This run uses the ASAP7 PDK with modified .lib files. The gates' delay, capacitance and power values were changed, so the results differ from those of the original ASAP7. The other PDK files (.lef, .gds, wire RC) are unchanged.

**src/rtl/cm0_dap_sw_cdc_capt_ctrl.sv**
```systemverilog
// Receive-side 4-phase handshake controller for the DAP serial-wire CDC.
// Synchronises REQ and waits for it to settle. It then issues a one-cycle
// REGEN to the capture bank, raises ACK and pulses VALID to local logic.
//
// state      | meaning
// -----------+-------------------------------------------------------------
// ST_DRAIN   | after reset; wait for req_s low so an in-flight request is
//            | not captured twice
// ST_IDLE    | waiting for a synchronised request
// ST_SETTLE  | request seen; counting extra settle cycles
// ST_WAITRDY | waiting for the local consumer to accept new data
// ST_CAPT    | REGEN high for exactly this cycle
// ST_ACKHI   | ACK high; VALID on the first cycle; wait for request release
module cm0_dap_sw_cdc_capt_ctrl #(
  parameter bit PRESENT     = 1'b1,
  parameter int SYNC_STAGES = 2,
  parameter int SETTLE      = 0
) (
  input  logic REGCLK,
  input  logic REGRESET,
  input  logic REQ,
  input  logic LOCALRDY,
  output logic REGEN,
  output logic ACK,
  output logic VALID,
  output logic BUSY
);

  generate
    if (PRESENT) begin : g_ctrl
      typedef enum logic [2:0] {
        ST_DRAIN,
        ST_IDLE,
        ST_SETTLE,
        ST_WAITRDY,
        ST_CAPT,
        ST_ACKHI
      } state_t;

      localparam logic [1:0] SETTLE_INIT = 2'(SETTLE);

      state_t                 state;
      logic [SYNC_STAGES-1:0] sync;
      logic                   req_s;
      logic [1:0]             cnt;

      // Request synchroniser; resets to 1 so a request held through reset
      // is seen as still present and drained rather than captured.
      always_ff @(posedge REGCLK) begin
        if (REGRESET) sync <= '1;
        else          sync <= {sync[SYNC_STAGES-2:0], REQ};
      end

      assign req_s = sync[SYNC_STAGES-1];

      // Handshake FSM with all outputs registered from the next state.
      always_ff @(posedge REGCLK) begin
        if (REGRESET) begin
          state <= ST_DRAIN;
          cnt   <= 2'd0;
          REGEN <= 1'b0;
          ACK   <= 1'b0;
          VALID <= 1'b0;
          BUSY  <= 1'b0;
        end else begin
          REGEN <= 1'b0;
          VALID <= 1'b0;
          case (state)
            ST_DRAIN: begin
              if (!req_s) state <= ST_IDLE;
            end
            ST_IDLE: begin
              if (req_s) begin
                cnt  <= SETTLE_INIT;
                BUSY <= 1'b1;
                if (SETTLE_INIT == 2'd0) state <= ST_WAITRDY;
                else                     state <= ST_SETTLE;
              end
            end
            ST_SETTLE: begin
              // Counter holds at zero; a count of 0 or 1 both leave SETTLE.
              if (cnt != 2'd0) cnt <= cnt - 2'd1;
              if (cnt <= 2'd1) state <= ST_WAITRDY;
            end
            ST_WAITRDY: begin
              if (LOCALRDY) begin
                state <= ST_CAPT;
                REGEN <= 1'b1;
              end
            end
            ST_CAPT: begin
              state <= ST_ACKHI;
              ACK   <= 1'b1;
              VALID <= 1'b1;
            end
            ST_ACKHI: begin
              if (!req_s) begin
                state <= ST_IDLE;
                ACK   <= 1'b0;
                BUSY  <= 1'b0;
              end
            end
            default: begin
              state <= ST_DRAIN;
              ACK   <= 1'b0;
              BUSY  <= 1'b0;
            end
          endcase
        end
      end

`ifdef ARM_ASSERT_ON
      // Request withdrawn before capture is a foreign-side protocol error.
      req_drop_chk: assert property (@(posedge REGCLK) disable iff (REGRESET)
        !(((state == ST_SETTLE) || (state == ST_WAITRDY)) && !req_s));
      // Load enable and acknowledge are mutually exclusive.
      regen_ack_chk: assert property (@(posedge REGCLK) disable iff (REGRESET)
        !(REGEN && ACK));
`endif
    end else begin : g_absent
      // Block removed: outputs tied low, no state.
      assign REGEN = 1'b0;
      assign ACK   = 1'b0;
      assign VALID = 1'b0;
      assign BUSY  = 1'b0;
    end
  endgenerate

endmodule

```
**config.mk**
```make
export PLATFORM = asap7
export DESIGN_NAME = cm0_dap_sw_cdc_capt_ctrl
export DESIGN_NICKNAME = d
export VERILOG_FILES = /design/src/rtl/cm0_dap_sw_cdc_capt_ctrl.sv
export SDC_FILE = /design/constraint.sdc
export NUM_CORES = 1
export LEC_CHECK = 0
export ABC_AREA = 1
export BC_NLDM_LIB_FILES = /design/modified/asap7sc7p5t_AO_RVT_FF_nldm_211120.lib /design/modified/asap7sc7p5t_INVBUF_RVT_FF_nldm_220122.lib /design/modified/asap7sc7p5t_OA_RVT_FF_nldm_211120.lib /design/modified/asap7sc7p5t_SIMPLE_RVT_FF_nldm_211120.lib /design/modified/asap7sc7p5t_SEQ_RVT_FF_nldm_220123.lib
export BUFFER_PORTS_ARGS = -buffer_cell BUFx3_ASAP7_75t_R
export CORE_UTILIZATION = 55
export CORNER = BC
export DETAILED_ROUTE_END_ITERATION = 6
export PLACE_DENSITY_LB_ADDON = 0.3
export SYNTH_ARGS = -nofsm -noshare
export SYNTH_HDL_FRONTEND = slang
export SYNTH_SLANG_ARGS = --single-unit
```
**constraint.sdc**
```tcl
# times in ps, capacitances in fF
create_clock -name REGCLK -period 247 [get_ports REGCLK]
set_input_delay 24.7 -clock REGCLK [delete_from_list [all_inputs] [get_ports REGCLK]]
set_output_delay 24.7 -clock REGCLK [all_outputs]
set_load 1 [all_outputs]
```
**asap7_excerpts/config.mk**
```make
# Excerpt of asap7/config.mk
# The design's config.mk overrides what is set with ?=.
export DONT_USE_CELLS          = *x1p*_ASAP7* *xp*_ASAP7*
export DONT_USE_CELLS          += SDF* ICG*
export PLACE_DENSITY ?= 0.60
export MIN_ROUTING_LAYER       ?= M2
export MIN_CLK_ROUTING_LAYER   ?= M4
export MAX_ROUTING_LAYER       ?= M7
```
**asap7_excerpts/tech.lef**
```lef
# Excerpt of asap7/lef/asap7_tech_1x_201209.lef
LAYER M2
  TYPE ROUTING ;
  DIRECTION HORIZONTAL ;
  WIDTH 0.018 ;
  PITCH 0.045 0.036 ;
END M2
LAYER M3
  TYPE ROUTING ;
  DIRECTION VERTICAL ;
  PITCH 0.036 ;
  WIDTH 0.018 ;
END M3
LAYER M4
  TYPE ROUTING ;
  DIRECTION HORIZONTAL ;
  PITCH 0.048 ;
  WIDTH 0.024 ;
END M4
LAYER M5
  TYPE ROUTING ;
  DIRECTION VERTICAL ;
  PITCH 0.048 ;
  WIDTH 0.024 ;
END M5
LAYER M6
  TYPE ROUTING ;
  DIRECTION HORIZONTAL ;
  PITCH 0.064 ;
  WIDTH 0.032 ;
END M6
LAYER M7
  TYPE ROUTING ;
  DIRECTION VERTICAL ;
  PITCH 0.064 ;
  WIDTH 0.032 ;
  TYPE ROUTING ;
  DIRECTION VERTICAL ;
END M7
# Excerpt of asap7/lef/asap7sc7p5t_28_R_1x_220121a.lef
SITE asap7sc7p5t
  CLASS CORE ;
  SIZE 0.054 BY 0.270 ;
END asap7sc7p5t
```
**asap7_excerpts/setRC.tcl**
```tcl
# Excerpt of asap7/setRC.tcl
# kohm/um and fF/um, for estimates until the routed wires are extracted.
set_layer_rc -layer M2 -resistance 4.62311E-02 -capacitance 1.84542E-01
set_layer_rc -layer M3 -resistance 3.63251E-02 -capacitance 1.53955E-01
set_layer_rc -layer M4 -resistance 2.03083E-02 -capacitance 1.89434E-01
set_layer_rc -layer M5 -resistance 1.93005E-02 -capacitance 1.71593E-01
set_layer_rc -layer M6 -resistance 1.18619E-02 -capacitance 1.76146E-01
set_layer_rc -layer M7 -resistance 1.25311E-02 -capacitance 1.47030E-01
set_wire_rc -signal -resistance 3.23151E-02 -capacitance 1.73323E-01
set_wire_rc -clock -resistance 5.13971E-02 -capacitance 1.44549E-01
```
**asap7_excerpts/modified/cells.lib**
```liberty
/* modified .lib (not the original values) */
/* An excerpt, not the whole library; the values are the modified ones that the flow read. It holds,
   for a selection of cell families, the type with the most instances after synthesis (run 1). Some
   cells of the worst setup path after layout (run 1) are included. Delay tables are given for some
   arcs of that path, cut to the rows and columns near its slews and loads. Of an arc's conditions,
   only those that set its delay on the path are kept. Further tables are examples, with their first
   few index points only. Units and nominal conditions, the same in each file, are given once.
   Everything else is left out. */
/* /design/modified/asap7sc7p5t_AO_RVT_FF_nldm_211120.lib (modified) */
library (asap7sc7p5t_AO_RVT_FF_nldm_211120) {
  delay_model : table_lookup;
  capacitive_load_unit (1,ff);
  leakage_power_unit : "1pW";
  time_unit : "1ps";
  voltage_unit : "1V";
  input_threshold_pct_fall : 50;
  input_threshold_pct_rise : 50;
  nom_voltage : 0.77;
  output_threshold_pct_fall : 50;
  output_threshold_pct_rise : 50;
  slew_lower_threshold_pct_fall : 10;
  slew_lower_threshold_pct_rise : 10;
  slew_upper_threshold_pct_fall : 90;
  slew_upper_threshold_pct_rise : 90;
  lu_table_template (delay_template_7x7_x1) {
    variable_1 : input_net_transition;
    variable_2 : total_output_net_capacitance;
  }
  power_lut_template (power_template_7x7_x1) {
    variable_1 : input_transition_time;
    variable_2 : total_output_net_capacitance;
  }
  cell (AOI21x1_ASAP7_75t_R) {
    area : 0.11664;
    leakage_power () {
      value : 160.777;
    }
    pin (Y) {
      direction : output;
      function : "(!A1 * !B) + (!A2 * !B)";
      timing () {
        related_pin : "A2";
        timing_sense : negative_unate;
        timing_type : combinational;
        cell_rise (delay_template_7x7_x1) {
          index_1 ("10, 20, 40");
          index_2 ("0.72, 1.44, 2.88");
          values ( \
            "10.004, 12.1556, 16.3713", \
            "12.0663, 14.5522, 19.1097", \
            "15.0331, 18.0446, 23.3478" \
          );
        }
      }
      internal_power () {
        related_pin : "B";
        when : "(!A1 * !A2)";
        rise_power (power_template_7x7_x1) {
          index_1 ("5, 10");
          index_2 ("0.36, 0.72, 1.44");
          values ( \
            "0.467712, 0.474598, 0.481755", \
            "0.459841, 0.463661, 0.4704" \
          );
        }
      }
    }
    pin (A1) {
      direction : input;
      capacitance : 0.880251;
    }
    pin (A2) {
      direction : input;
      capacitance : 0.773737;
    }
    pin (B) {
      direction : input;
      capacitance : 0.88155;
    }
  }
  cell (AOI22x1_ASAP7_75t_R) {
    area : 0.1458;
    pin (Y) {
      direction : output;
      function : "(!A1 * !B1) + (!A1 * !B2) + (!A2 * !B1) + (!A2 * !B2)";
      timing () {
        related_pin : "A1";
        timing_sense : negative_unate;
        timing_type : combinational;
        when : "(A2 * !B1 * B2)";
        cell_rise (delay_template_7x7_x1) {
          index_1 ("10, 20, 40");
          index_2 ("2.88, 5.76");
          values ( \
            "18.3293, 26.6586", \
            "21.8367, 30.2491", \
            "28.2946, 37.7384" \
          );
        }
      }
    }
    pin (A1) {
      direction : input;
      capacitance : 0.851226;
    }
    pin (A2) {
      direction : input;
      capacitance : 0.947822;
    }
    pin (B1) {
      direction : input;
      capacitance : 0.783265;
    }
    pin (B2) {
      direction : input;
      capacitance : 0.886478;
    }
  }
}
/* /design/modified/asap7sc7p5t_INVBUF_RVT_FF_nldm_220122.lib (modified) */
library (asap7sc7p5t_INVBUF_RVT_FF_nldm_211120) {
  lu_table_template (delay_template_7x7_x1) {
    variable_1 : input_net_transition;
    variable_2 : total_output_net_capacitance;
  }
  cell (BUFx6f_ASAP7_75t_R) {
    area : 0.1458;
    leakage_power () {
      value : 253.102;
    }
    pin (Y) {
      direction : output;
      function : "A";
      timing () {
        related_pin : "A";
        timing_sense : positive_unate;
        timing_type : combinational;
        cell_rise (delay_template_7x7_x1) {
          index_1 ("5, 10, 20");
          index_2 ("2.88, 5.76, 11.52");
          values ( \
            "11.4032, 13.1359, 16.1321", \
            "13.0103, 14.7342, 17.7044", \
            "15.5962, 17.3401, 20.3232" \
          );
        }
      }
    }
    pin (A) {
      direction : input;
      capacitance : 1.09319;
    }
  }
  cell (INVx1_ASAP7_75t_R) {
    area : 0.04374;
    leakage_power () {
      value : 36.5301;
    }
    pin (Y) {
      direction : output;
      function : "!A";
    }
    pin (A) {
      direction : input;
      capacitance : 0.594833;
    }
  }
  cell (INVx2_ASAP7_75t_R) {
    area : 0.05832;
    pin (Y) {
      direction : output;
      function : "!A";
      timing () {
        related_pin : "A";
        timing_sense : negative_unate;
        timing_type : combinational;
        cell_rise (delay_template_7x7_x1) {
          index_1 ("40, 80");
          index_2 ("1.44, 2.88, 5.76, 11.52");
          values ( \
            "18.0039, 24.5198, 34.7026, 49.7632", \
            "24.1777, 33.0693, 46.6303, 67.0063" \
          );
        }
      }
    }
    pin (A) {
      direction : input;
      capacitance : 1.14879;
    }
  }
}
/* /design/modified/asap7sc7p5t_OA_RVT_FF_nldm_211120.lib (modified) */
library (asap7sc7p5t_OA_RVT_FF_nldm_211120) {
  lu_table_template (delay_template_7x7_x1) {
    variable_1 : input_net_transition;
    variable_2 : total_output_net_capacitance;
  }
  cell (OAI21x1_ASAP7_75t_R) {
    area : 0.11664;
    leakage_power () {
      value : 132.783;
    }
    pin (Y) {
      direction : output;
      function : "(!A1 * !A2) + (!B)";
      timing () {
        related_pin : "A1";
        timing_sense : negative_unate;
        timing_type : combinational;
        cell_rise (delay_template_7x7_x1) {
          index_1 ("5, 10, 20");
          index_2 ("0.72, 1.44, 2.88");
          values ( \
            "9.37764, 11.7342, 16.2938", \
            "11.2293, 13.5489, 18.1225", \
            "14.3195, 17.1886, 22.0877" \
          );
        }
      }
    }
    pin (A1) {
      direction : input;
      capacitance : 1.20203;
    }
    pin (A2) {
      direction : input;
      capacitance : 1.04655;
    }
    pin (B) {
      direction : input;
      capacitance : 1.33752;
    }
  }
}
/* /design/modified/asap7sc7p5t_SIMPLE_RVT_FF_nldm_211120.lib (modified) */
library (asap7sc7p5t_SIMPLE_RVT_FF_nldm_250407) {
  lu_table_template (delay_template_7x7) {
    variable_1 : input_net_transition;
    variable_2 : total_output_net_capacitance;
  }
  power_lut_template (power_template_7x7) {
    variable_1 : input_transition_time;
    variable_2 : total_output_net_capacitance;
  }
  cell (AND3x1_ASAP7_75t_R) {
    area : 0.08748;
    cell_leakage_power : 89.6304;
    leakage_power () {
      value : 89.6304;
    }
    pin (Y) {
      direction : output;
      function : "(A * B * C)";
      timing () {
        related_pin : "A";
        timing_sense : positive_unate;
        timing_type : combinational;
        cell_rise (delay_template_7x7) {
          index_1 ("5, 10, 20");
          index_2 ("0.72, 1.44, 2.88");
          values ( \
            "31.7481, 36.908, 45.7188", \
            "34.2791, 39.4103, 48.2075", \
            "39.2963, 44.4544, 53.2792" \
          );
        }
      }
    }
    pin (A) {
      direction : input;
      capacitance : 0.457325;
    }
    pin (B) {
      direction : input;
      capacitance : 0.428713;
    }
    pin (C) {
      direction : input;
      capacitance : 0.451792;
    }
  }
  cell (NAND2x1_ASAP7_75t_R) {
    area : 0.08748;
    cell_leakage_power : 70.1019;
    leakage_power () {
      value : 70.1019;
    }
    pin (Y) {
      direction : output;
      function : "(!A) + (!B)";
      internal_power () {
        related_pin : "B";
        rise_power (power_template_7x7) {
          index_1 ("5, 10");
          index_2 ("0.72, 1.44, 2.88");
          values ( \
            "0.230503, 0.252014, 0.271697", \
            "0.210232, 0.228896, 0.250604" \
          );
        }
      }
    }
    pin (A) {
      direction : input;
      capacitance : 0.787655;
    }
    pin (B) {
      direction : input;
      capacitance : 0.788801;
    }
  }
  cell (NAND3x1_ASAP7_75t_R) {
    area : 0.16038;
    pin (Y) {
      direction : output;
      function : "(!A) + (!B) + (!C)";
      timing () {
        related_pin : "A";
        timing_sense : negative_unate;
        timing_type : combinational;
        cell_fall (delay_template_7x7) {
          index_1 ("10, 20, 40");
          index_2 ("0.72, 1.44");
          values ( \
            "9.10127, 11.5657", \
            "10.9102, 14.1123", \
            "12.8574, 17.0971" \
          );
        }
      }
    }
    pin (A) {
      direction : input;
      capacitance : 1.0371;
    }
    pin (B) {
      direction : input;
      capacitance : 1.00883;
    }
    pin (C) {
      direction : input;
      capacitance : 0.973389;
    }
  }
  cell (NOR2x1_ASAP7_75t_R) {
    area : 0.08748;
    cell_leakage_power : 72.9379;
    leakage_power () {
      value : 72.9379;
    }
    pin (Y) {
      direction : output;
      function : "(!A * !B)";
    }
    pin (A) {
      direction : input;
      capacitance : 0.795291;
    }
    pin (B) {
      direction : input;
      capacitance : 0.806059;
    }
  }
  cell (NOR3x1_ASAP7_75t_R) {
    area : 0.16038;
    pin (Y) {
      direction : output;
      function : "(!A * !B * !C)";
      timing () {
        related_pin : "A";
        timing_sense : negative_unate;
        timing_type : combinational;
        cell_fall (delay_template_7x7) {
          index_1 ("10, 20, 40");
          index_2 ("2.88, 5.76, 11.52");
          values ( \
            "20.6335, 31.1142, 51.6304", \
            "25.2508, 35.8036, 56.4022", \
            "32.1685, 45.0285, 66.0945" \
          );
        }
      }
    }
    pin (A) {
      direction : input;
      capacitance : 1.04772;
    }
    pin (B) {
      direction : input;
      capacitance : 1.01944;
    }
    pin (C) {
      direction : input;
      capacitance : 0.990756;
    }
  }
  cell (OR2x2_ASAP7_75t_R) {
    area : 0.08748;
    cell_leakage_power : 220.006;
    leakage_power () {
      value : 220.006;
    }
    pin (Y) {
      direction : output;
      function : "(A) + (B)";
      timing () {
        related_pin : "A";
        timing_sense : positive_unate;
        timing_type : combinational;
        cell_rise (delay_template_7x7) {
          index_1 ("5, 10, 20");
          index_2 ("1.44, 2.88, 5.76");
          values ( \
            "16.1406, 18.8021, 23.4939", \
            "17.9042, 20.5588, 25.2593", \
            "21.2281, 23.8825, 28.5707" \
          );
        }
      }
    }
    pin (A) {
      direction : input;
      capacitance : 0.413366;
    }
    pin (B) {
      direction : input;
      capacitance : 0.41187;
    }
  }
}
/* /design/modified/asap7sc7p5t_SEQ_RVT_FF_nldm_220123.lib (modified) */
library (asap7sc7p5t_SEQ_RVT_FF_nldm_220123) {
  lu_table_template (delay_template_7x7) {
    variable_1 : input_net_transition;
    variable_2 : total_output_net_capacitance;
  }
  power_lut_template (passive_power_template_7x1) {
    variable_1 : input_transition_time;
  }
  cell (DFFHQNx1_ASAP7_75t_R) {
    area : 0.2916;
    leakage_power () {
      value : 217.005;
    }
    pin (QN) {
      direction : output;
      function : "IQN";
      timing () {
        related_pin : "CLK";
        timing_sense : non_unate;
        timing_type : rising_edge;
        cell_fall (delay_template_7x7) {
          index_1 ("10, 20");
          index_2 ("2.88, 5.76");
          values ( \
            "82.3114, 99.2321", \
            "87.4874, 104.414" \
          );
        }
      }
    }
    pin (CLK) {
      direction : input;
      capacitance : 0.448929;
      internal_power () {
        when : "(!D * !QN)";
        fall_power (passive_power_template_7x1) {
          index_1 ("5, 10, 20");
          values ( \
            "0.751836, 0.745767, 0.740366" \
          );
        }
      }
    }
    pin (D) {
      direction : input;
      capacitance : 0.534361;
    }
    ff (IQN,IQNN) {
      clocked_on : "CLK";
      next_state : "!D";
    }
  }
}
```
Results with the modified .lib:
== The excerpt's cells in the synthesized netlist (run 1) ==
{| class="wikitable"
|+ Instances and area
! cell !! number !! area of all instances (um2)
|-
| INVx1 || 14 || 0.612
|-
| NAND2x1 || 12 || 1.050
|-
| DFFHQNx1 || 11 || 3.208
|-
| AOI21x1 || 9 || 1.050
|-
| NOR2x1 || 6 || 0.525
|-
| OAI21x1 || 5 || 0.583
|-
| NAND3x1 || 4 || 0.642
|-
| OR2x2 || 3 || 0.262
|-
| NOR3x1 || 2 || 0.321
|-
| BUFx6f || 2 || 0.292
|-
| INVx2 || 2 || 0.117
|-
| AOI22x1 || 1 || 0.146
|-
| AND3x1 || 1 || 0.087
|-
| types not in the excerpt (10) || 14 || 1.881
|-
| all cells || 86 || 10.775
|}

== Worst setup path after layout (run 1), arc by arc ==
Extracted parasitics: loads include the wires, and delays are computed at the effective capacitance, not at the whole load.

* Kind: register to register
* Clock arrival at the launching flip-flop: 28.3 ps

{| class="wikitable"
|+ Arc by arc
! cell !! arc !! edge in and out !! input wire delay (ps) !! input transition (ps) !! output load (fF) !! cell delay (ps) !! arrival at the output (ps)
|-
| DFFHQNx1 || CLK to QN || rise to fall || 0.0 || 13.3 || 3.48 || 87.5 || 115.7
|-
| INVx2 || A to Y || fall to rise || 0.2 || 53.8 || 3.60 || 30.2 || 146.1
|-
| NOR3x1 || A to Y || rise to fall || 0.3 || 38.0 || 2.92 || 31.5 || 177.9
|-
| AOI22x1 || A1 to Y || fall to rise || 0.3 || 36.7 || 3.15 || 28.0 || 206.3
|-
| NAND3x1 || A to Y || rise to fall || 0.4 || 35.5 || 1.00 || 14.0 || 220.6
|-
| AOI21x1 || A2 to Y || fall to rise || 0.1 || 20.0 || 0.74 || 12.1 || 232.8
|}

* Data arrival time: 232.9 ps
* Data required time: 258.8 ps
* Path slack: 26.0 ps

Results with the modified .lib:
==> impl_metrics.sql, run 1 <==
INSERT INTO impl_metrics (metric_group, metric, value, unit) VALUES
('timing', 'timing.hold.ws', '5.189', 'ps'),
('timing', 'max_freq', '4.524', 'GHz'),
('global_route', 'grt_pass1_vias', '683', ''),
('die', 'die-area', '41.29', 'um^2'),
('cells_and_area', 'antenna-diode-count', '0', ''),
('cells_and_area', 'drive_above_1_share', '30.61', '%'),
('drt', 'detail_route.wirelength.m2', '52', 'um'),
('die', 'row_count', '16', ''),
('setup_path', 'kind_of_capture_point_of_the_worst_setup_path', 'flip-flop', ''),
('place', 'place_congestion', '0.4819', ''),
('clock_tree', 'ctsHoldBuffers', '2', ''),
('clock_tree', 'clockRootBuffer', 'BUFx2', ''),
('global_route', 'grt_start_max_net_pins', '11', ''),
('synthesis', 'syn_avg_cell_area', '0.1253', 'um^2'),
('setup_path', 'timing.critical_path.slowest_cell_delay', '87', 'ps'),
('timing', 'finClkSkew', '1.395', 'ps'),
('run_status', 'status', 'complete, no violations', ''),
('setup_path', 'critPathSlowestCell', 'DFFHQNx1', ''),
('run', 'max_cap_viol_count', '0', ''),
('synthesis', 'synth-warning-count', '1', ''),
('timing', 'setup_violators_final', '0', ''),
('timing', 'fin_crit_sh', '89.49', '%'),
('die', 'count_of_pins_on_the_block_boundary', '8', ''),
('drt', 'm3_wirelength', '89', 'um'),
('place', 'dp.final_hpwl', '132.6', 'um'),
('die', 'dieWidth', '6.426', 'um'),
('cells_and_area', 'instances_no_fill', '130', ''),
('setup_path', 'timing.critical_path.arrival', '233', 'ps'),
('drt', 'drt-wirelength-per-cell', '1.192', 'um'),
('clock_tree', 'postCtsSetupRepairBufs', '0', ''),
('synthesis', 'synth.lib_cells_used.distinct', '23', ''),
('synthesis', 'synth-seq-cells', '11', ''),
('drt', 'remaining_drc_errors', '0', ''),
('synthesis', 'ys.flop_type', 'DFFHQNx1', ''),
('clock_tree', 'clock_latency', '29', 'ps'),
('drt', 'drt_first_pass_iters', '2', ''),
('power_and_ir_drop', 'fin_total_pwr', '0.1669', 'mW'),
('timing', 'unrepaired_setup_endpoints_after_global_routing', 'false', ''),
('synthesis', 'instance_count_of_the_mapped_netlist', '86', ''),
('timing', 'finalHoldViolCount', '0', ''),
('synthesis', 'seq_area_frac_synth', '29.77', '%'),
('setup_path', 'critical_path.cell_chain', 'INVx2 > NOR3x1 > AOI22x1 > NAND3x1 > AOI21x1', ''),
('timing', 'layout_min_cycle_time', '221.0', 'ps'),
('setup_path', 'required', '259', 'ps'),
('timing', 'final_max_slew_viol_count', '0', ''),
('min_path', 'worst_hold_path_type', 'input pin to flip-flop', ''),
('global_route', 'gr_util_all_layers', '5.338', '%'),
('drt', 'drt_iter0_markers', '7', ''),
('die', 'fp.dieH', '6.426', 'um'),
('drt', 'viasPerCell', '5.100', ''),
('clock_tree', 'post_cts.resized_instances', '0', ''),
('cells_and_area', 'flow.area_growth_from_synthesis', '16.50', '%'),
('drt', 'm4WireLength', '13', 'um'),
('place', 'placedCellCount', '124', ''),
('clock_tree', 'worst_setup_hold_path_clk_slew', '14', 'ps'),
('timing', 'worst_slack', '25.96', 'ps'),
('drt', 'post_route_ant_nets', '0', ''),
('global_route', 'gr-total-overflow', '0', ''),
('synthesis', 'mappedNetlistNets', '90', ''),
('place', 'io_buffer_count', '7', ''),
('clock_tree', 'tritoncts', 'done', ''),
('drt', 'via_count', '663', ''),
('drt', 'drt-total-wl', '155', 'um'),
('place', 'pre_cts_slack', '19.99', 'ps'),
('synthesis', 'share_of_synthesized_flip_flops_with_an_asynchronous_set_or_reset', '0', '%'),
('setup_path', 'type_of_origin_of_the_critical_path', 'flip-flop', ''),
('cells_and_area', 'final_common_cell', 'INVx1', ''),
('timing', 'worst-slew-pin-transition', '56.71', 'ps'),
('setup_path', 'timing_worst_setup_path_type', 'flip-flop to flip-flop', ''),
('global_route', 'grt_first_pass_wirelength', '281', 'um'),
('clock_tree', 'cts.sink_count', '11', '');
## registers in the layout, indices dropped and copies added (netlist names)
register,flops
BUSY,1
VALID,1
ACK,1
g_ctrl.sync,2
g_ctrl.state,3
g_ctrl.cnt,2
REGEN,1
## metal layers
layer	global-route usage [%]	share of wire (%)
M3	12.25	57
M4	3.333	8.4
M2	9.437	34
M6	0	0
M7	0	0
M5	0.6211	0.65
## area by class of cell
class / instances / area (um^2)
fill: 103 / 6.342
multi-input combinational: 52 / 6.109
sequential: 11 / 3.208
timing repair buffer: 13 / 1.108
tap: 32 / 0.9331
inverter: 18 / 0.9040
clock buffer: 4 / 0.2916
## final timing paths
check | startpoint | endpoint | slack [ps] | cells past startpoint
hold reg to reg | g_ctrl.sync[0]$_SDFF_PP1_ | g_ctrl.sync[1]$_SDFF_PP1_ | 57 | 1
setup / recovery | g_ctrl.state[2]$_SDFFE_PP0P_ | g_ctrl.state[0]$_SDFFE_PP0P_ | 26 | 5
hold / removal | LOCALRDY | REGEN$_SDFF_PP0_ | 5 | 2
setup reg to reg | g_ctrl.state[2]$_SDFFE_PP0P_ | g_ctrl.state[0]$_SDFFE_PP0P_ | 26 | 5
## report_power, final
part           switching [mW]  leakage (nW)  internal [mW]
clock                  0.0192         0.169         0.0210
sequential            0.00221          2.52         0.0750
combinational          0.0294          7.18         0.0201
total                  0.0508          9.86          0.116
## stage by stage
step                      area (um^2)  utilization [%]
final                           12.55            66.44
after floorplan                 10.77                -
after CTS                       12.55            66.44
after detailed placement        12.12            64.12
after global routing            12.55            66.44
after global placement          12.12            64.12
## synthesized netlist by cell type (all sizes together), types with 2 or more instances
cell | n | area (um^2)
OR2 | 3 | 0.2624
NOR2 | 9 | 0.9623
DFFHQN | 11 | 3.208
NAND2 | 13 | 1.196
OAI21 | 5 | 0.5832
NOR3 | 2 | 0.3208
INV | 18 | 0.9040
AOI21 | 9 | 1.050
BUF | 5 | 0.5540
NAND3 | 5 | 0.9331
## kinds of logic (layout without fill, tap and decap cells)
kind of cell,count (synthesis),count (layout),synth area share (%)
and+or+nand+nor,33,33,34.91
buffers and inverters,23,35,13.53
AOI/OAI and AO/OA,19,19,21.79
DFF,11,11,29.77
## critical path, delay by kind of cell, from the launching register on
kind	cells	cell delay, ps
DFF	1	87
AOI/OAI and AO/OA	2	40
and+or+nand+nor	2	45
buffers and inverters	1	30
Note: power is estimated with default switching activity, not from simulation.
==> run 2: changes to the inputs <==
--- a/config.mk
+++ b/config.mk
@@ -7,7 +7,7 @@
 export LEC_CHECK = 0
 export ABC_AREA = 1
 export BC_NLDM_LIB_FILES = /design/modified/asap7sc7p5t_AO_RVT_FF_nldm_211120.lib /design/modified/asap7sc7p5t_INVBUF_RVT_FF_nldm_220122.lib /design/modified/asap7sc7p5t_OA_RVT_FF_nldm_211120.lib /design/modified/asap7sc7p5t_SIMPLE_RVT_FF_nldm_211120.lib /design/modified/asap7sc7p5t_SEQ_RVT_FF_nldm_220123.lib
-export BUFFER_PORTS_ARGS = -buffer_cell BUFx3_ASAP7_75t_R
+export BUFFER_PORTS_ARGS = -buffer_cell BUFx2_ASAP7_75t_R
 export CORE_UTILIZATION = 55
 export CORNER = BC
 export DETAILED_ROUTE_END_ITERATION = 6
Results with the modified .lib:
==> run 2 against run 1 <==
Register-to-register slack got worse by 9 ps. Core utilization is 0.54 points lower. Sequential cell count did not move. Critical path depth unchanged. Largest power group unchanged. Routed wire length is 7.7% higher. Largest cell class unchanged. Worst hold slack improved by 0.98 ps. Power rose by 0.81%. Setup slack worse by 9.3 ps. Die area unchanged. Via count increased by 3.8%.
==> impl_metrics.sql, run 2 (same netlist as run 1, synthesis figures left out) <==
INSERT INTO impl_metrics (metric_group, metric, value, unit) VALUES
('setup_path', 'timing_worst_setup_path_type', 'flip-flop to flip-flop', ''),
('cells_and_area', 'nets', '103', ''),
('clock_tree', 'numCtsBuffers', '3', ''),
('die', 'count_of_pins_on_the_block_boundary', '8', ''),
('cells_and_area', 'largestRegisters', 'g_ctrl.state (3), g_ctrl.cnt (2), g_ctrl.sync (2)', ''),
('cells_and_area', 'final_cell_area', '12.45', 'um^2'),
('drt', 'viasPerCell', '5.292', ''),
('clock_tree', 'postCtsSetupRepairBufs', '0', ''),
('clock_tree', 'clock_latency', '30', 'ps'),
('cells_and_area', 'drive_above_1_share', '30.61', '%'),
('timing', 'layout_min_cycle_time', '230.4', 'ps'),
('drt', 'remaining_drc_errors', '0', ''),
('timing', 'max_freq', '4.340', 'GHz'),
('drt', 'drt-wirelength-per-cell', '1.285', 'um'),
('place', 'placed_area', '12.01', 'um^2'),
('drt', 'drt_iter0_markers', '13', ''),
('die', 'row_count', '16', ''),
('clock_tree', 'cts.sink_count', '11', ''),
('timing', 'timing.slew.headroom', '81.81', '%'),
('die', 'die-area', '41.29', 'um^2'),
('timing', 'fin_tns_setup', '0', 'ps'),
('drt', 'via_count', '688', ''),
('setup_path', 'timing.critical_path.arrival', '241', 'ps'),
('drt', 'post_route_ant_nets', '0', ''),
('place', 'place_congestion', '0.4784', ''),
('timing', 'finalHoldViolCount', '0', ''),
('clock_tree', 'cts_max_level', '1', ''),
('setup_path', 'crit_fanout', '4', ''),
('cells_and_area', 'fillerInstances', '91', ''),
('die', 'dieWidth', '6.426', 'um'),
('power_and_ir_drop', 'pwr_density_cell', '13510', 'mW/mm^2'),
('clock_tree', 'clock_tree.buffer_depth', '2', ''),
('timing', 'unrepaired_setup_endpoints_after_global_routing', 'false', ''),
('power_and_ir_drop', 'fin_total_pwr', '0.1683', 'mW'),
('place', 'io_buffer_count', '7', ''),
('cells_and_area', 'layout_common_cells', '14 x INVx1, 13 x BUFx2, 12 x NAND2x1', ''),
('run', 'max_cap_viol_count', '0', ''),
('cells_and_area', 'instances_no_fill', '130', ''),
('cells_and_area', 'antenna-diode-count', '0', ''),
('timing', 'setup_violators_final', '0', ''),
('setup_path', 'required', '258', 'ps'),
('die', 'floorplan.core_area', '18.90', 'um^2'),
('timing', 'finClkSkew', '1.824', 'ps'),
('place', 'placedCellCount', '124', ''),
('clock_tree', 'clockRootBuffer', 'BUFx2', ''),
('setup_path', 'type_of_origin_of_the_critical_path', 'flip-flop', ''),
('power_and_ir_drop', 'static-leakage-power', '9.675', 'nW'),
('setup_path', 'kind_of_capture_point_of_the_worst_setup_path', 'flip-flop', ''),
('run_status', 'status', 'complete, no violations', ''),
('clock_tree', 'ctsHoldBuffers', '1', ''),
('die', 'fp.dieH', '6.426', 'um'),
('place', 'dp.final_hpwl', '135.9', 'um'),
('clock_tree', 'worst_setup_hold_path_clk_slew', '16', 'ps'),
('clock_tree', 'tritoncts', 'done', ''),
('drt', 'drt-total-wl', '167', 'um'),
('timing', 'worst-slew-pin-transition', '58.20', 'ps'),
('drt', 'drt_first_pass_iters', '2', ''),
('power_and_ir_drop', 'power.ir.vdd_worst', '3864', 'uV'),
('cells_and_area', 'largest_register', 'g_ctrl.state', ''),
('cells_and_area', 'flow.area_growth_from_synthesis', '15.56', '%'),
('timing', 'fin_crit_sh', '93.28', '%'),
('global_route', 'grt_first_pass_wirelength', '286', 'um'),
('clock_tree', 'post_cts.resized_instances', '0', ''),
('global_route', 'gr_util_all_layers', '5.481', '%'),
('cells_and_area', 'flip_flop_count_of_the_largest_register_after_layout', '3', ''),
('min_path', 'worst_hold_path_type', 'input pin to flip-flop', ''),
('global_route', 'grt_pass1_vias', '693', ''),
('cells_and_area', 'final_common_cell', 'INVx1', ''),
('timing', 'final_max_slew_viol_count', '0', ''),
('global_route', 'grt_start_max_net_pins', '11', ''),
('die', 'initial_core_util', '57.02', '%'),
('global_route', 'gr-total-overflow', '0', '');
run 2: cell count changes in the layout (fill, tap and decap cells not counted):
cell,before,now
BUFx2,6,13
BUFx3,11,4
run 2: cell type report:
type	instances	area [um^2]	area share, %
flip-flops and latches	11	3.208	25.76
inverters	18	0.9040	7.260
well taps	32	0.9331	7.494
repair buffers	13	1.006	8.080
multi-input cells	52	6.109	49.06
clock buffers	4	0.2916	2.342
run 2: metal layers:
layer	part of all wire (%)	vias to the layer above	routed length, um	track usage (%)
M5	1.8	0	3	1.760
M1	-	288	-	-
M3	51	30	85	11.49
M4	7.8	8	13	2.020
M2	38	362	64	11.27
M6	0	0	0	0
M7	0	-	0	0
run 2: worst paths after layout:
check             slack, ps                    startpoint  cells after the start                           end
hold / removal            6                      LOCALRDY                      2              REGEN$_SDFF_PP0_
setup reg to reg         17  g_ctrl.state[2]$_SDFFE_PP0P_                      5  g_ctrl.state[2]$_SDFFE_PP0P_
hold reg to reg          56     g_ctrl.sync[0]$_SDFF_PP1_                      1     g_ctrl.sync[1]$_SDFF_PP1_
setup / recovery         17  g_ctrl.state[2]$_SDFFE_PP0P_                      5  g_ctrl.state[2]$_SDFFE_PP0P_
run 2: metrics by stage:
step	setup WS (ps)	util, %	hold slack [ps]
finish	16.61	65.90	6.165
global route	7.869	65.90	5.562
CTS	17.26	65.51	0.2027
detailed placement	18.90	63.58	34.99
global placement	22.67	63.58	34.86
floorplan	38.04	-	25.68
run 2: worst max-delay path: stages (launching register included):
cell and delay (ps):
DFFHQNx1 90, INVx2 32, NOR3x1 41, AOI21x1 22
NAND3x1 13, AOI21x1 13
run 2: power by group:
part / switching (mW) / internal (mW) / total [mW]
combinational: 0.0292 / 0.0193 / 0.0485
clock: 0.0217 / 0.0210 / 0.0427
sequential: 0.00211 / 0.0749 / 0.0770
total: 0.0530 / 0.115 / 0.168
==> run 3: changes to the inputs <==
--- a/config.mk
+++ b/config.mk
@@ -8,9 +8,11 @@
 export ABC_AREA = 1
 export BC_NLDM_LIB_FILES = /design/modified/asap7sc7p5t_AO_RVT_FF_nldm_211120.lib /design/modified/asap7sc7p5t_INVBUF_RVT_FF_nldm_220122.lib /design/modified/asap7sc7p5t_OA_RVT_FF_nldm_211120.lib /design/modified/asap7sc7p5t_SIMPLE_RVT_FF_nldm_211120.lib /design/modified/asap7sc7p5t_SEQ_RVT_FF_nldm_220123.lib
 export BUFFER_PORTS_ARGS = -buffer_cell BUFx2_ASAP7_75t_R
+export CAP_MARGIN = 20
 export CORE_UTILIZATION = 55
 export CORNER = BC
 export DETAILED_ROUTE_END_ITERATION = 6
+export GPL_ROUTABILITY_DRIVEN = 1
 export PLACE_DENSITY_LB_ADDON = 0.3
 export SYNTH_ARGS = -nofsm -noshare
 export SYNTH_HDL_FRONTEND = slang
==> constraint.sdc (replaced) <==
# times in ps, capacitances in fF
create_clock -name REGCLK -period 285 [get_ports REGCLK]
set_input_delay 28.5 -clock REGCLK [delete_from_list [all_inputs] [get_ports REGCLK]]
set_output_delay 28.5 -clock REGCLK [all_outputs]
set_load 1 [all_outputs]
Results with the modified .lib:
==> run 3 against run 2 <==
Core utilization is 1.2 points lower. Sequential share of layout area is 0.49 points higher. Power is 14% lower. Maximum frequency is 1.7% lower. Largest cell class unchanged. Critical path depth stayed put. Routed wire length is 8.4% lower.
==> impl_metrics.sql, run 3 (same netlist as run 1, synthesis figures left out) <==
INSERT INTO impl_metrics (metric_group, metric, value, unit) VALUES
('cells_and_area', 'antenna-diode-count', '0', ''),
('power_and_ir_drop', 'switching_share', '31.10', '%'),
('place', 'io_buffer_count', '7', ''),
('global_route', 'gr_util_all_layers', '5.299', '%'),
('clock_tree', 'tritoncts', 'done', ''),
('cells_and_area', 'fillerInstances', '107', ''),
('clock_tree', 'ctsHoldBuffers', '0', ''),
('drt', 'viasPerCell', '5.173', ''),
('place', 'dp.final_hpwl', '130.6', 'um'),
('cells_and_area', 'largestRegisters', 'g_ctrl.state (3), g_ctrl.cnt (2), g_ctrl.sync (2)', ''),
('cells_and_area', 'footprint_of_the_multi_input_gates', '6.109', 'um^2'),
('power_and_ir_drop', 'pwr_density_cell', '11820', 'mW/mm^2'),
('timing', 'fin_crit_sh', '82.25', '%'),
('cells_and_area', 'layout_common_cells', '14 x INVx1, 12 x NAND2x1, 11 x DFFHQNx1, 11 x BUFx2, 9 x AOI21x1', ''),
('timing', 'max_freq', '4.266', 'GHz'),
('setup_path', 'type_of_origin_of_the_critical_path', 'flip-flop', ''),
('clock_tree', 'worst_setup_hold_path_clk_slew', '15', 'ps'),
('clock_tree', 'clock_tree.buffer_depth', '2', ''),
('power_and_ir_drop', 'internal_power', '0.09947', 'mW'),
('timing', 'timing.slew.headroom', '76.46', '%'),
('die', 'floorplan.core_area', '18.90', 'um^2'),
('die', 'dieWidth', '6.426', 'um'),
('setup_path', 'crit_fanout', '5', ''),
('global_route', 'grt_start_max_net_pins', '11', ''),
('drt', 'via_count', '657', ''),
('clock_tree', 'postCtsSetupRepairBufs', '0', ''),
('cells_and_area', 'final_common_cell', 'INVx1', ''),
('power_and_ir_drop', 'static-leakage-power', '9.511', 'nW'),
('drt', 'post_route_ant_nets', '0', ''),
('power_and_ir_drop', 'pwr-share-clk', '25.1', '%'),
('global_route', 'gr-total-overflow', '0', ''),
('die', 'fp.dieH', '6.426', 'um'),
('die', 'initial_core_util', '57.02', '%'),
('cells_and_area', 'largest_register', 'g_ctrl.state', ''),
('timing', 'worst_slack', '50.58', 'ps'),
('power_and_ir_drop', 'combinationalPowerShare', '27.4', '%'),
('die', 'die-area', '41.29', 'um^2'),
('run', 'max_cap_viol_count', '0', ''),
('setup_path', 'kind_of_capture_point_of_the_worst_setup_path', 'flip-flop', ''),
('drt', 'drt_iter0_markers', '11', ''),
('cells_and_area', 'nets', '100', ''),
('die', 'count_of_pins_on_the_block_boundary', '8', ''),
('global_route', 'grt_pass1_vias', '695', ''),
('drt', 'drt-total-wl', '153', 'um'),
('drt', 'drt_first_pass_iters', '3', ''),
('clock_tree', 'post_cts.resized_instances', '0', ''),
('timing', 'finClkSkew', '2.110', 'ps'),
('power_and_ir_drop', 'seqPwrFrac', '47.5', '%'),
('power_and_ir_drop', 'power.ir.vdd_worst', '3497', 'uV'),
('power_and_ir_drop', 'p_sw', '0.04490', 'mW'),
('drt', 'drt-wirelength-per-cell', '1.205', 'um'),
('timing', 'finalHoldViolCount', '0', ''),
('die', 'row_count', '16', ''),
('cells_and_area', 'flip_flop_count_of_the_largest_register_after_layout', '3', ''),
('global_route', 'grt_first_pass_wirelength', '275', 'um'),
('timing', 'final_max_slew_viol_count', '0', ''),
('cells_and_area', 'sequential_cell_area', '3.208', 'um^2'),
('setup_path', 'timing_worst_setup_path_type', 'flip-flop to flip-flop', ''),
('drt', 'remaining_drc_errors', '0', ''),
('timing', 'layout_min_cycle_time', '234.4', 'ps'),
('place', 'place_congestion', '0.4874', ''),
('clock_tree', 'clock_latency', '30', 'ps'),
('timing', 'fin_tns_setup', '0', 'ps'),
('min_path', 'worst_hold_path_type', 'input pin to flip-flop', ''),
('cells_and_area', 'drive_above_1_share', '28.42', '%'),
('timing', 'worst-slew-pin-transition', '75.33', 'ps'),
('cells_and_area', 'flow.area_growth_from_synthesis', '13.39', '%'),
('clock_tree', 'cts_max_level', '1', ''),
('setup_path', 'required', '297', 'ps'),
('clock_tree', 'clockRootBuffer', 'BUFx2', ''),
('place', 'pre_cts_slack', '40.01', 'ps'),
('timing', 'unrepaired_setup_endpoints_after_global_routing', 'false', ''),
('timing', 'setup_violators_final', '0', ''),
('clock_tree', 'numCtsBuffers', '3', ''),
('setup_path', 'timing.critical_path.arrival', '246', 'ps'),
('run_status', 'status', 'complete, no violations', ''),
('clock_tree', 'cts.sink_count', '11', '');
==> run 3: cell types whose count changed in the layout (fill, tap and decap cells not counted) <==
cell   previous run  this run
BUFx3             4         3
BUFx2            13        11
==> run 3: worst paths after layout <==
path	from	endpoint	slack, ps	depth (start not counted)
max	g_ctrl.state[0]$_SDFFE_PP0P_	g_ctrl.state[0]$_SDFFE_PP0P_	51	5
min	REQ	g_ctrl.sync[0]$_SDFF_PP1_	4	2
max reg2reg	g_ctrl.state[0]$_SDFFE_PP0P_	g_ctrl.state[0]$_SDFFE_PP0P_	51	5
min reg2reg	g_ctrl.sync[0]$_SDFF_PP1_	g_ctrl.sync[1]$_SDFF_PP1_	54	1
==> run 3: power by group through the flow <==
stage          clock [mW]  combinational [mW]  sequential, mW
2_1_floorplan           0              0.0389          0.0686
3_3_place_gp            0              0.0394          0.0705
3_5_place_dp            0              0.0399          0.0706
4_1_cts            0.0371              0.0399          0.0686
5_1_grt            0.0388              0.0417          0.0687
6_report           0.0362              0.0396          0.0686
==> run 3: worst max-delay path, stage by stage, from the launching register on <==
cell	delay (ps)
DFFHQNx1	98
NAND2x2	36
NOR2x2	30
AOI22x1	25
NAND3x1	14
AOI21x1	12
==> run 3: cell type report <==
type | instances | share of cell area, %
clock buffer | 4 | 2.387
inverter | 18 | 7.399
multi-input combinational | 52 | 50.00
sequential | 11 | 26.25
tap | 32 | 7.637
timing repair buffer | 10 | 6.325
==> run 3: layer usage <==
layer / routed length (um) / GRT usage, %
M7: 0 / 0
M6: 0 / 0
M5: 5 / 2.174
M4: 9 / 2.323
M3: 85 / 11.64
M2: 52 / 9.494
==> run 3: stage by stage <==
stage                     power, mW  instance area, um^2  hold slack (ps)  instances  utilization (%)
after detailed placement     0.1105                11.93            38.65        123            63.12
after CTS                    0.1456                12.22            2.607        127            64.66
after floorplan              0.1074                10.77            29.48         86                -
after global placement       0.1099                11.93            38.64        123            63.12
after global routing         0.1493                12.22            1.119        127            64.66
final                        0.1444                12.22            3.747        127            64.66
